File: config.mk
export PLATFORM = ihp-sg13g2
export DESIGN_NAME = alu_issue_stage
export DESIGN_NICKNAME = d
export VERILOG_FILES = /design/src/rtl/alu_pkg.sv /design/src/rtl/alu_issue_decode.sv /design/src/rtl/alu_issue_stage.sv
export SDC_FILE = /design/constraint.sdc
export NUM_CORES = 1
export LEC_CHECK = 0
export BUFFER_PORTS_ARGS = -buffer_cell sg13g2_buf_2
export CORE_MARGIN = 24
export CORE_UTILIZATION = 40
export DETAILED_ROUTE_END_ITERATION = 12
export PLACE_DENSITY = 0.71
export SKIP_CTS_REPAIR_TIMING = 1
export SLEW_MARGIN = 20
export SYNTH_ARGS = -nofsm -noshare
export SYNTH_HDL_FRONTEND = slang
export SYNTH_HIERARCHICAL = 1
export SYNTH_SLANG_ARGS = --single-unit
File: constraint.sdc
create_clock -name clk -period 3.05 [get_ports clk]
set_clock_uncertainty 0.2 [all_clocks]
set_input_delay 0.61 -clock clk [delete_from_list [all_inputs] [get_ports clk]]
set_output_delay 0.61 -clock clk [all_outputs]
set_load 0.01 [all_outputs]
File: src/rtl/alu_pkg.sv
// Shared constants for the ALU issue stage: opcodes, ALU op codes,
// operand-2 selects and FSM state encodings.
package alu_pkg;

  localparam logic [3:0] OP_OR   = 4'd0;
  localparam logic [3:0] OP_ADD  = 4'd1;
  localparam logic [3:0] OP_SUB  = 4'd2;
  localparam logic [3:0] OP_CMP  = 4'd3;
  localparam logic [3:0] OP_ORI  = 4'd4;
  localparam logic [3:0] OP_ADDI = 4'd5;
  localparam logic [3:0] OP_BZ   = 4'd6;
  localparam logic [3:0] OP_BLTZ = 4'd7;
  localparam logic [3:0] OP_NOP  = 4'd8;

  localparam logic [1:0] ALU_OR  = 2'b00;
  localparam logic [1:0] ALU_ADD = 2'b01;
  localparam logic [1:0] ALU_SUB = 2'b10;
  localparam logic [1:0] ALU_CMP = 2'b11;

  localparam logic [1:0] IMM_NONE = 2'd0;
  localparam logic [1:0] IMM_ZEXT = 2'd1;
  localparam logic [1:0] IMM_SEXT = 2'd2;

  typedef enum logic {
    ST_RUN      = 1'b0,
    ST_CMP_PEND = 1'b1
  } state_t;

endpackage

File: src/rtl/alu_issue_decode.sv
// Combinational opcode decode: ALU op, operand-2 select, branch class
// and illegal-opcode detection.
module alu_issue_decode
  import alu_pkg::*;
(
  input  logic [3:0] opcode,
  output logic [1:0] alu_op,
  output logic [1:0] imm_sel,
  output logic       issue,
  output logic       is_branch,
  output logic       br_on_neg,
  output logic       illegal
);

  always_comb begin
    alu_op    = ALU_OR;
    imm_sel   = IMM_NONE;
    issue     = 1'b0;
    is_branch = 1'b0;
    br_on_neg = 1'b0;
    illegal   = 1'b0;
    case (opcode)
      OP_OR:   issue = 1'b1;
      OP_ADD:  begin alu_op = ALU_ADD; issue = 1'b1; end
      OP_SUB:  begin alu_op = ALU_SUB; issue = 1'b1; end
      OP_CMP:  begin alu_op = ALU_CMP; issue = 1'b1; end
      OP_ORI:  begin imm_sel = IMM_ZEXT; issue = 1'b1; end
      OP_ADDI: begin alu_op = ALU_ADD; imm_sel = IMM_SEXT; issue = 1'b1; end
      OP_BZ:   is_branch = 1'b1;
      OP_BLTZ: begin is_branch = 1'b1; br_on_neg = 1'b1; end
      OP_NOP:  illegal = 1'b0;
      default: illegal = 1'b1;
    endcase
  end

endmodule

File: src/rtl/alu_issue_stage.sv
// ALU issue stage: registers decoded operands into EX, tracks compare flags
// and resolves BZ/BLTZ. Define ALU_ISSUE_FLAG_FWD_EN to forward live flags.
//
// state       | meaning
// ST_RUN      | no compare awaiting its flags
// ST_CMP_PEND | a CMP sits in EX; its flags are not yet in zf/nf
module alu_issue_stage #(
  parameter int n = 32
) (
  input  logic         clk,
  input  logic         reset,
  input  logic         in_valid,
  output logic         in_ready,
  input  logic [3:0]   in_opcode,
  input  logic [n-1:0] in_rs,
  input  logic [n-1:0] in_rt,
  input  logic [15:0]  in_imm,
  input  logic         stall,
  input  logic         flush,
  output logic [n-1:0] alu_in1,
  output logic [n-1:0] alu_in2,
  output logic [1:0]   alu_op,
  output logic         ex_valid,
  input  logic         alu_zero,
  input  logic         alu_neg,
  output logic         br_taken,
  output logic         illegal_op
);
  import alu_pkg::*;

  logic [1:0]   dec_alu_op;
  logic [1:0]   dec_imm_sel;
  logic         dec_issue;
  logic         dec_branch;
  logic         dec_br_neg;
  logic         dec_illegal;
  state_t       state;
  logic         zf, nf, flags_valid;
  logic         branch_block;
  logic         br_zero, br_neg, br_flags_ok;
  logic         accept, flag_load, take_branch;
  logic [n-1:0] op2_next;

  alu_issue_decode u_decode (
    .opcode    (in_opcode),
    .alu_op    (dec_alu_op),
    .imm_sel   (dec_imm_sel),
    .issue     (dec_issue),
    .is_branch (dec_branch),
    .br_on_neg (dec_br_neg),
    .illegal   (dec_illegal)
  );

`ifdef ALU_ISSUE_FLAG_FWD_EN
  // The CMP in EX is valid whenever we are in ST_CMP_PEND, so its live flags are usable.
  assign branch_block = 1'b0;
  always_comb begin
    if (state == ST_CMP_PEND) begin
      br_zero     = alu_zero;
      br_neg      = alu_neg;
      br_flags_ok = 1'b1;
    end else begin
      br_zero     = zf;
      br_neg      = nf;
      br_flags_ok = flags_valid;
    end
  end
`else
  assign branch_block = (state == ST_CMP_PEND) && dec_branch;
  assign br_zero      = zf;
  assign br_neg       = nf;
  assign br_flags_ok  = flags_valid;
`endif

  assign in_ready    = !reset && !stall && !flush && !branch_block;
  assign accept      = in_valid && in_ready;
  assign flag_load   = ex_valid && (alu_op == ALU_CMP) && !flush;
  assign take_branch = accept && dec_branch && br_flags_ok &&
                       (dec_br_neg ? br_neg : br_zero);

  always_comb begin
    case (dec_imm_sel)
      IMM_ZEXT: op2_next = {{(n-16){1'b0}}, in_imm};
      IMM_SEXT: op2_next = {{(n-16){in_imm[15]}}, in_imm};
      default:  op2_next = in_rt;
    endcase
  end

  always_ff @(posedge clk) begin
    if (reset) begin
      alu_in1     <= '0;
      alu_in2     <= '0;
      alu_op      <= ALU_OR;
      ex_valid    <= 1'b0;
      br_taken    <= 1'b0;
      illegal_op  <= 1'b0;
      zf          <= 1'b0;
      nf          <= 1'b0;
      flags_valid <= 1'b0;
      state       <= ST_RUN;
    end else begin
      if (flag_load) begin
        zf          <= alu_zero;
        nf          <= alu_neg;
        flags_valid <= 1'b1;
      end
      if (accept && dec_illegal) illegal_op <= 1'b1;
      if (flush) begin
        ex_valid <= 1'b0;
        br_taken <= 1'b0;
        state    <= ST_RUN;
      end else if (stall) begin
        br_taken <= 1'b0;
      end else begin
        br_taken <= take_branch;
        if (accept && dec_issue) begin
          alu_in1  <= in_rs;
          alu_in2  <= op2_next;
          alu_op   <= dec_alu_op;
          ex_valid <= 1'b1;
        end else begin
          ex_valid <= 1'b0;
        end
        if (accept && dec_issue && (dec_alu_op == ALU_CMP)) state <= ST_CMP_PEND;
        else                                                 state <= ST_RUN;
      end
    end
  end

endmodule

==> impl_metrics.toml, run 1 <==
[logic_synthesis]
synth_top_flop_cell = "dfrbpq_1"
syn_inst = 395
ys_types = 26
ys_seq_elements = 73
synthTopCellsByArea = "dfrbpq_1, a21oi_1, nand2_1"
synth_most_common_cell = "a21oi_1"
synth.cell_area_um2 = 6680
muxShareOfSynthArea = 0.0516
synth_comb_area_leader = "simple AND/OR/NAND/NOR gates"
yosysWarningCount = 4
synth_area_leader_cell = "dfrbpq_1"
avgSynthCellArea_um2 = 16.9
yosys.area_share.xor_xnor = 0.00217
synth_simple_gate_area_frac = 0.183
synthTopCellsByCount = "a21oi_1, nand2_1, dfrbpq_1, o21ai_1, nor2_2"
ys_seq_area_frac = 0.535
synth_compound_area_frac = 0.162
synth_top_cell_area_share = 0.535

[critical_path]
cp_max_fo = 8
startpoint_type = "input port"
reg2reg_from = "state"
worstPathArrival_ns = 2.10
critical_path_required_ns = 3.06
path_class = "in2reg"
crit_path_end_kind = "flip-flop"
r2r.worst_path.cells = 7
rrSetupSlack_ns = 1.52
rr_endpoint = "alu_in2[0]"

[hold_path]
hold_path_class = "reg2reg"
min_from = "illegal_op"
hold_path_end = "illegal_op"
holdPathStages = 2

[route]
wl_metal3_um = 7680
dr_wl_metal4_um = 93
vias = 3336
viasPerCell = 5.04
drtAntennaViolNets = 0
drt-initial-drc-count = 193
dr.max_layer_used = "Metal5"
wl_metal2_um = 8360
wl_per_cell_um = 24.4
dr.pass1.iters = 4
remaining_drc_errors = 0
wirelength_um = 16200

[run]
max_cap_viol_count = 0

[cts]
clock-sinks = 73
clockRootBuffer = "buf_4"
path_clk_slew_ns = 0.03
h-tree-depth = 4
cts_tree = "built"
clk_latency_ns = 0.32
clockBufferDepth = 2
cts_made_buffers = 17

[pwr]
peakVddDrop_mv = 3.09
p_leak_nw = 485
p_sw_mw = 0.334
internal_power_mw = 1.78
p_per_area_nw_per_um2 = 235
power_frac_seq = 0.623
finalPower_mw = 2.11
p_sw_frac = 0.158
p_clk_frac = 0.315
combPwrFrac = 0.062

[die]
die_area_um2 = 31400
die_h_um = 177
io_pins = 161
num_rows = 33
initial_core_util = 0.415
n_tap_cell = 0
die_x_um = 177
core_um2 = 16100

[sta]
tightest_slew_ns = 0.477
maxSlewViolCount = 0
finalSetupViolations = 0
tns_ns = 0
hold_violations = 0
fmax_mhz = 480
layout_min_cycle_time_ns = 2.08
post-route-period-util = 0.684
rsz0062_at_grt = "false"
drv_fanout = 1
relSlewSlack = 0.810

[cells_and_area]
final_cell_area_um2 = 8990
final_cells = 662
final_nets = 748
n_antenna_cell = 0
num-fill-cells = 948
area_growth_pct = 34.5
final_layout_size_suffix_gt1_frac = 0.307

[placed_design]
gp_congestion = 0.589
placed_area_um2 = 8560
port_buffers = 160
place_inst = 638
hpwlAfterDp_um = 13600

[grt]
track_usage = 0.0699
grt_max_degree = 17
grt_pass1_vias = 3592
antenna_found_initial = 0
grt_pass1_wl_um = 24300
grt_overflow = 0

[status]
violations = "max-fanout violations"
status = "complete, but fails checks"
-- layout make-up --
class,count,area (um^2),share of cell area
sequential,73,3580,0.398
multi-input combinational,284,2660,0.296
timing repair buffer,202,1760,0.196
tie,73,530,0.0589
clock buffer,17,392,0.0436
clock inverter,7,38.1,0.00424
inverter,6,32.7,0.00363
-- placed cells by master (no fill, tap or decap), types with 17 or more instances in the layout --
master,instances
o21ai_1,32
nor2_2,20
buf_1,40
nand2_1,74
dfrbpq_1,73
nand2b_1,17
buf_2,162
a21oi_1,87
mux2_1,19
tiehi,73
-- metal layers --
metal | up-vias | GRT usage
Metal1 | 1838 | -
Metal2 | 1465 | 0.165
Metal3 | 31 | 0.120
Metal4 | 2 | 0
Metal5 | - | 0
-- registers in the layout, indices dropped and copies added (netlist names) --
name and cells:
br_neg 1, alu_in1 32, state 1, alu_in2 32, alu_op 2, br_zero 1, illegal_op 1, br_flags_ok 1
ex_valid 1, br_taken 1
-- worst max-delay path, cell delays in order --
cell and delay, ns:
buf_2 0.08, nand2b_2 0.12, nor2_1 0.20, xnor2_1 0.44, buf_1 0.31, mux2_1 0.22
nor2_2 0.06, nor2_2 0.05
-- stage by stage --
stage / util / hold slack [ns] / setup WS, ns
finish: 0.558 / 0.0902 / 0.965
global route: 0.558 / 0.100 / 0.772
CTS: 0.558 / 0.0943 / 0.933
detailed placement: 0.531 / 0.0835 / 0.587
global placement: 0.531 / 0.0829 / 0.636
floorplan: - / 0.0678 / 1.06
-- power groups by stage --
stage                     clock network [mW]  logic [mW]  registers, mW
after global placement                     0       0.128           1.33
after detailed placement                   0       0.130           1.33
after floorplan                            0      0.0673           1.33
final                                  0.664       0.131           1.31
after CTS                              0.689       0.130           1.31
after global routing                   0.736       0.147           1.31
-- cells by family after synthesis --
logic type,after synthesis
other,1
xor gates and xnor gates,1
and+or+nand+nor,145
muxes,19
DFF,73
AOI/OAI and AO/OA,119
buffers and inverters,37
-- how the worst max path moves through the flow --
stage                     slack [ns]          end  cells past startpoint    startpoint
after floorplan                 1.06  alu_in2[10]                      8  in_opcode[3]
after global placement          0.64  alu_in2[12]                      8  in_opcode[3]
after detailed placement        0.59  alu_in2[13]                      8  in_opcode[3]
after CTS                       0.93  alu_in2[13]                      8  in_opcode[3]
after global routing            0.77  alu_in2[13]                      8  in_opcode[3]
final                           0.97  alu_in2[13]                      8  in_opcode[3]
(Power assumes the default switching activity.)
==> run 2: changes to the inputs <==
- ABC_AREA: unset -> 1
- PLACE_DENSITY: 0.71 -> 0.72
- clock period: 3.05 -> 1.8 ns (I/O delays scaled with it)
==> impl_metrics.toml, run 2 <==
[cts]
clockRootBuffer = "buf_4"
path_clk_slew_ns = 0.03
clock-sinks = 73
h-tree-depth = 4
clk_latency_ns = 0.33
clockBufferDepth = 2
cts_tree = "built"
cts_made_buffers = 17

[sta]
drv_fanout = 1
tightest_slew_ns = 0.396
hold_violations = 0
fmax_mhz = 643
maxSlewViolCount = 0
rsz0062_at_grt = "false"
finalSetupViolations = 0
relSlewSlack = 0.842
layout_min_cycle_time_ns = 1.56
tns_ns = 0
post-route-period-util = 0.864
hold_ws_ns = 0.0374

[grt]
grt_overflow = 0
track_usage = 0.0709
grt_pass1_wl_um = 26800
antenna_found_initial = 0
grt_pass1_vias = 4095
grt_max_degree = 17

[pwr]
p_per_area_nw_per_um2 = 370
p_leak_nw = 552
peakVddDrop_mv = 5.20

[logic_synthesis]
synth.cell_area_um2 = 7430
ys_types = 23
synth_top_flop_cell = "dfrbpq_1"
synthTopCellsByCount = "nand2_1, nor2_1, inv_1, dfrbpq_1, nor2b_1"
ys_seq_area_frac = 0.481
yosysWarningCount = 4
syn_inst = 559
synthTopCellsByArea = "dfrbpq_1, nand2_1, nor2_1"
synth_top_cell_area_share = 0.481
avgSynthCellArea_um2 = 13.3
synth_most_common_cell = "nand2_1"
synth_area_leader_cell = "dfrbpq_1"
ys_seq_elements = 73

[die]
num_rows = 35
n_tap_cell = 0
io_pins = 161
die_x_um = 184
initial_core_util = 0.413
die_h_um = 184
core_um2 = 18000
die_area_um2 = 34000

[route]
vias = 3810
wirelength_um = 17800
dr.pass1.iters = 4
drt-initial-drc-count = 134
viasPerCell = 4.60
wl_per_cell_um = 21.5
drtAntennaViolNets = 0
remaining_drc_errors = 0

[hold_path]
hold_path_class = "in2reg"

[status]
violations = "max-fanout violations"
status = "complete, but fails checks"

[cells_and_area]
final_cell_mix = "buf_2, nand2_1, nor2_1"
area_growth_pct = 32.6
layout_commonest_cell = "buf_2"
final_nets = 915
final_cells = 829
n_antenna_cell = 0
post-route-util = 0.548
final_layout_size_suffix_gt1_frac = 0.245
top_regs = "alu_in1: 32 flops, alu_in2: 32 flops, alu_op: 2 flops"

[placed_design]
port_buffers = 160
gp_congestion = 0.572
place_inst = 804
hpwlAfterDp_um = 15100

[critical_path]
critical_path_required_ns = 1.24
crit_path_end_kind = "output port"
rrSetupSlack_ns = 0.42
worstPathArrival_ns = 1.00
path_class = "in2out"
cp_max_fo = 4
startpoint_type = "input port"

[run]
max_cap_viol_count = 0
run 2: changes by cell type after synthesis, sizes merged, moves of 3 or more:
cell | before | now
nor2 | 36 | 93
o21ai | 32 | 2
nand3 | 2 | 36
inv | 6 | 83
and2 | 5 | 0
nor2b | 2 | 66
a21oi | 87 | 24
nand2b | 18 | 0
mux2 | 19 | 0
buf | 30 | 33
nand2 | 74 | 140
run 2: final timing paths:
check,startpoint,cells past startpoint,to
worst max-delay path,in_opcode[2],8,in_ready
worst min-delay path,alu_zero,3,br_zero
worst max register to register,state,6,alu_in2[24]
worst min register to register,illegal_op,2,illegal_op
run 2: cell type report:
class	instances	area, um^2
fill	1086	8120
sequential	73	3580
multi-input combinational	369	2980
timing repair buffer	207	1870
tie	73	530
inverter	83	459
clock buffer	17	392
clock inverter	7	38.1
run 2: critical path, cell delays in order:
cell and delay (ns):
buf_2 0.08, nand2_2 0.07, nor2_1 0.10, buf_1 0.11, nand2_1 0.06, nand2_1 0.05
nor2_1 0.06, buf_2 0.11
run 2: metrics by stage:
| step | setup slack (ns) | area, um^2 | power [mW] |
|---|---|---|---|
| CTS | 0.255 | 9840 | 3.67 |
| global route | 0.195 | 9850 | 3.78 |
| floorplan | 0.385 | 7950 | 2.41 |
| global placement | -0.00313 | 9410 | 2.53 |
| detailed placement | 0.0149 | 9410 | 2.53 |
| finish | 0.245 | 9850 | 3.64 |
run 2: power breakdown:
group          internal [mW]  switching (mW)
Clock                  0.681           0.448
Sequential              2.23         0.00848
Combinational          0.130           0.149
Total                   3.04           0.605
run 2: cell families (layout without fill, tap and decap cells):
logic type / after synthesis / in the layout / synth area share
flip-flops: 73 / 73 / 0.481
AND/OR/NAND/NOR: 342 / 342 / 0.368
XOR/XNOR: 1 / 1 / 0.00195
buffers and inverters: 116 / 314 / 0.116
other: 1 / 73 / 0.000977
AO/OA/AOI/OAI: 26 / 26 / 0.0318
run 2: routing by layer:
layer | wire, um | global-route usage
Metal5 | 0 | 0
Metal4 | 242 | 0
Metal3 | 8460 | 0.122
Metal2 | 9120 | 0.166
==> run 3: changes to the inputs <==
--- a/config.mk
+++ b/config.mk
@@ -8,3 +8,2 @@
 export ABC_AREA = 1
-export BUFFER_PORTS_ARGS = -buffer_cell sg13g2_buf_2
 export CORE_MARGIN = 24
@@ -12,3 +11,4 @@
 export DETAILED_ROUTE_END_ITERATION = 12
-export PLACE_DENSITY = 0.72
+export DONT_BUFFER_PORTS = 1
+export PLACE_DENSITY = 0.59
 export SKIP_CTS_REPAIR_TIMING = 1
==> constraint.sdc (replaced) <==
create_clock -name clk -period 1.5 [get_ports clk]
set_clock_uncertainty 0.2 [all_clocks]
set_input_delay 0.3 -clock clk [delete_from_list [all_inputs] [get_ports clk]]
set_output_delay 0.3 -clock clk [all_outputs]
set_load 0.05 [all_outputs]
==> impl_metrics.toml, run 3 (synthesized netlist as in run 2, its figures left out) <==
[status]
status = "complete, but fails checks"
violations = "negative hold slack, max-fanout violations"

[die]
num_rows = 35
die_area_um2 = 34000
n_tap_cell = 0
die_x_um = 184
die_h_um = 184
io_pins = 161
core_um2 = 18000
initial_core_util = 0.413

[critical_path]
path_buf_inv = 2
cp-endpoint = "state"
slowest_delay_ns = 0.39
rr_endpoint = "state"
crit_family = "buffers and inverters"
startpoint = "state"
reg2reg_from = "state"
worstPathArrival_ns = 1.47
path_class = "reg2reg"
crit_top_cell = "nand2_1"
startpoint_type = "flip-flop"
path_depth = 7
crit_path_end_kind = "flip-flop"
critical_path_required_ns = 1.51
rrSetupSlack_ns = 0.04
cp_max_fo = 5
cp_slowest_cell = "dlygate4sd3_1"
crit_chain = "nand2_1 > nand2_1 > nor3_1 > buf_2 > nand3_1 > a21oi_1 > dlygate4sd3_1"
r2r.worst_path.cells = 7

[pwr]
internal_power_mw = 3.66
p_leak_nw = 576
p_sw_frac = 0.173
p_sw_mw = 0.767
p_per_area_nw_per_um2 = 463
combPwrFrac = 0.073
peakVddDrop_mv = 5.99
p_clk_frac = 0.308
power_frac_seq = 0.619

[grt]
grt_pass1_wl_um = 24700
track_usage = 0.0673
grt_overflow = 0
antenna_found_initial = 0
grt_max_degree = 17
grt_pass1_vias = 3445

[cells_and_area]
final_layout_size_suffix_gt1_frac = 0.0785
final_cells = 739
n_antenna_cell = 0
area_growth_pct = 28.6
final_cell_area_um2 = 9550
post-route-util = 0.531
layout_commonest_cell = "nand2_1"
top_regs = "alu_in1: 32 flops, alu_in2: 32 flops, alu_op: 2 flops"
final_cell_mix = "nand2_1, nor2_1, inv_1"
final_nets = 825

[placed_design]
placed_area_um2 = 8160
port_buffers = 0
place_inst = 656
hpwlAfterDp_um = 13900
gp_congestion = 0.553

[route]
vias = 3598
remaining_drc_errors = 0
wl_per_cell_um = 24.0
drtAntennaViolNets = 0
viasPerCell = 4.87
drt-initial-drc-count = 192
dr.pass1.iters = 4
wirelength_um = 17700

[hold_path]
hold_path_class = "in2reg"
holdPathStages = 3

[sta]
hold_ws_ns = -0.0107
hold_violations = 2
layout_min_cycle_time_ns = 1.46
drv_fanout = 1
finalSetupViolations = 0
maxSlewViolCount = 0
tightest_slew_ns = 0.290
relSlewSlack = 0.884
post-route-period-util = 0.970
fmax_mhz = 687

[cts]
clock-sinks = 73
cts_made_buffers = 17
path_clk_slew_ns = 0.03
clk_latency_ns = 0.33
h-tree-depth = 4
cts_tree = "built"
clockRootBuffer = "buf_4"
clockBufferDepth = 2

[run]
max_cap_viol_count = 0
-- run 3: changes by cell type in the layout (fill, tap and decap cells not counted) --
cell | before | now
buf_4 | 2 | 5
buf_2 | 169 | 16
buf_1 | 33 | 30
buf_8 | 19 | 24
dlygate4sd3_1 | 1 | 59
-- run 3: how the worst min path moves through the flow --
stage,startpoint,end
finish,reset,alu_op[1]
global route,reset,alu_op[1]
CTS,reset,br_flags_ok
detailed placement,br_flags_ok,br_flags_ok
global placement,br_neg,br_neg
floorplan,br_flags_ok,br_taken
-- run 3: layer usage --
layer	up-vias	share of wire	wire length, um	global-route usage
Metal2	1539	0.52	9180	0.159
Metal3	58	0.46	8230	0.115
Metal4	0	0.019	340	0
Metal5	-	0	0	0
Metal1	2001	-	-	-
-- run 3: power groups by stage --
stage | clock, mW | sequential (mW) | combinational, mW
finish | 1.36 | 2.74 | 0.322
detailed placement | 0 | 2.77 | 0.233
floorplan | 0 | 2.76 | 0.181
CTS | 1.41 | 2.74 | 0.234
global route | 1.49 | 2.74 | 0.361
global placement | 0 | 2.77 | 0.230
-- run 3: worst reg2reg max path: stages, from the launching register on --
cell and delay [ns]:
dfrbpq_1 0.19, nand2_1 0.05, nand2_1 0.07, nor3_1 0.13, buf_2 0.14, nand3_1 0.08
a21oi_1 0.09, dlygate4sd3_1 0.39
-- run 3: area by class of cell --
class | instances | area [um^2]
Clock buffer | 17 | 392
Clock inverter | 7 | 38.1
Fill cell | 1061 | 8420
Inverter | 83 | 459
Multi-Input combinational cell | 369 | 2980
Sequential cell | 73 | 3580
Tie cell | 73 | 530
Timing Repair Buffer | 117 | 1570
-- run 3: metrics by stage --
stage           TNS [ns]  total power [mW]  setup WS (ns)
6_report               0              4.42         0.0445
5_1_grt          -0.0588              4.59        -0.0588
4_1_cts                0              4.38          0.134
3_5_place_dp   -0.000470              3.00      -0.000470
3_3_place_gp           0              3.00         0.0380
2_1_floorplan          0              2.94          0.145
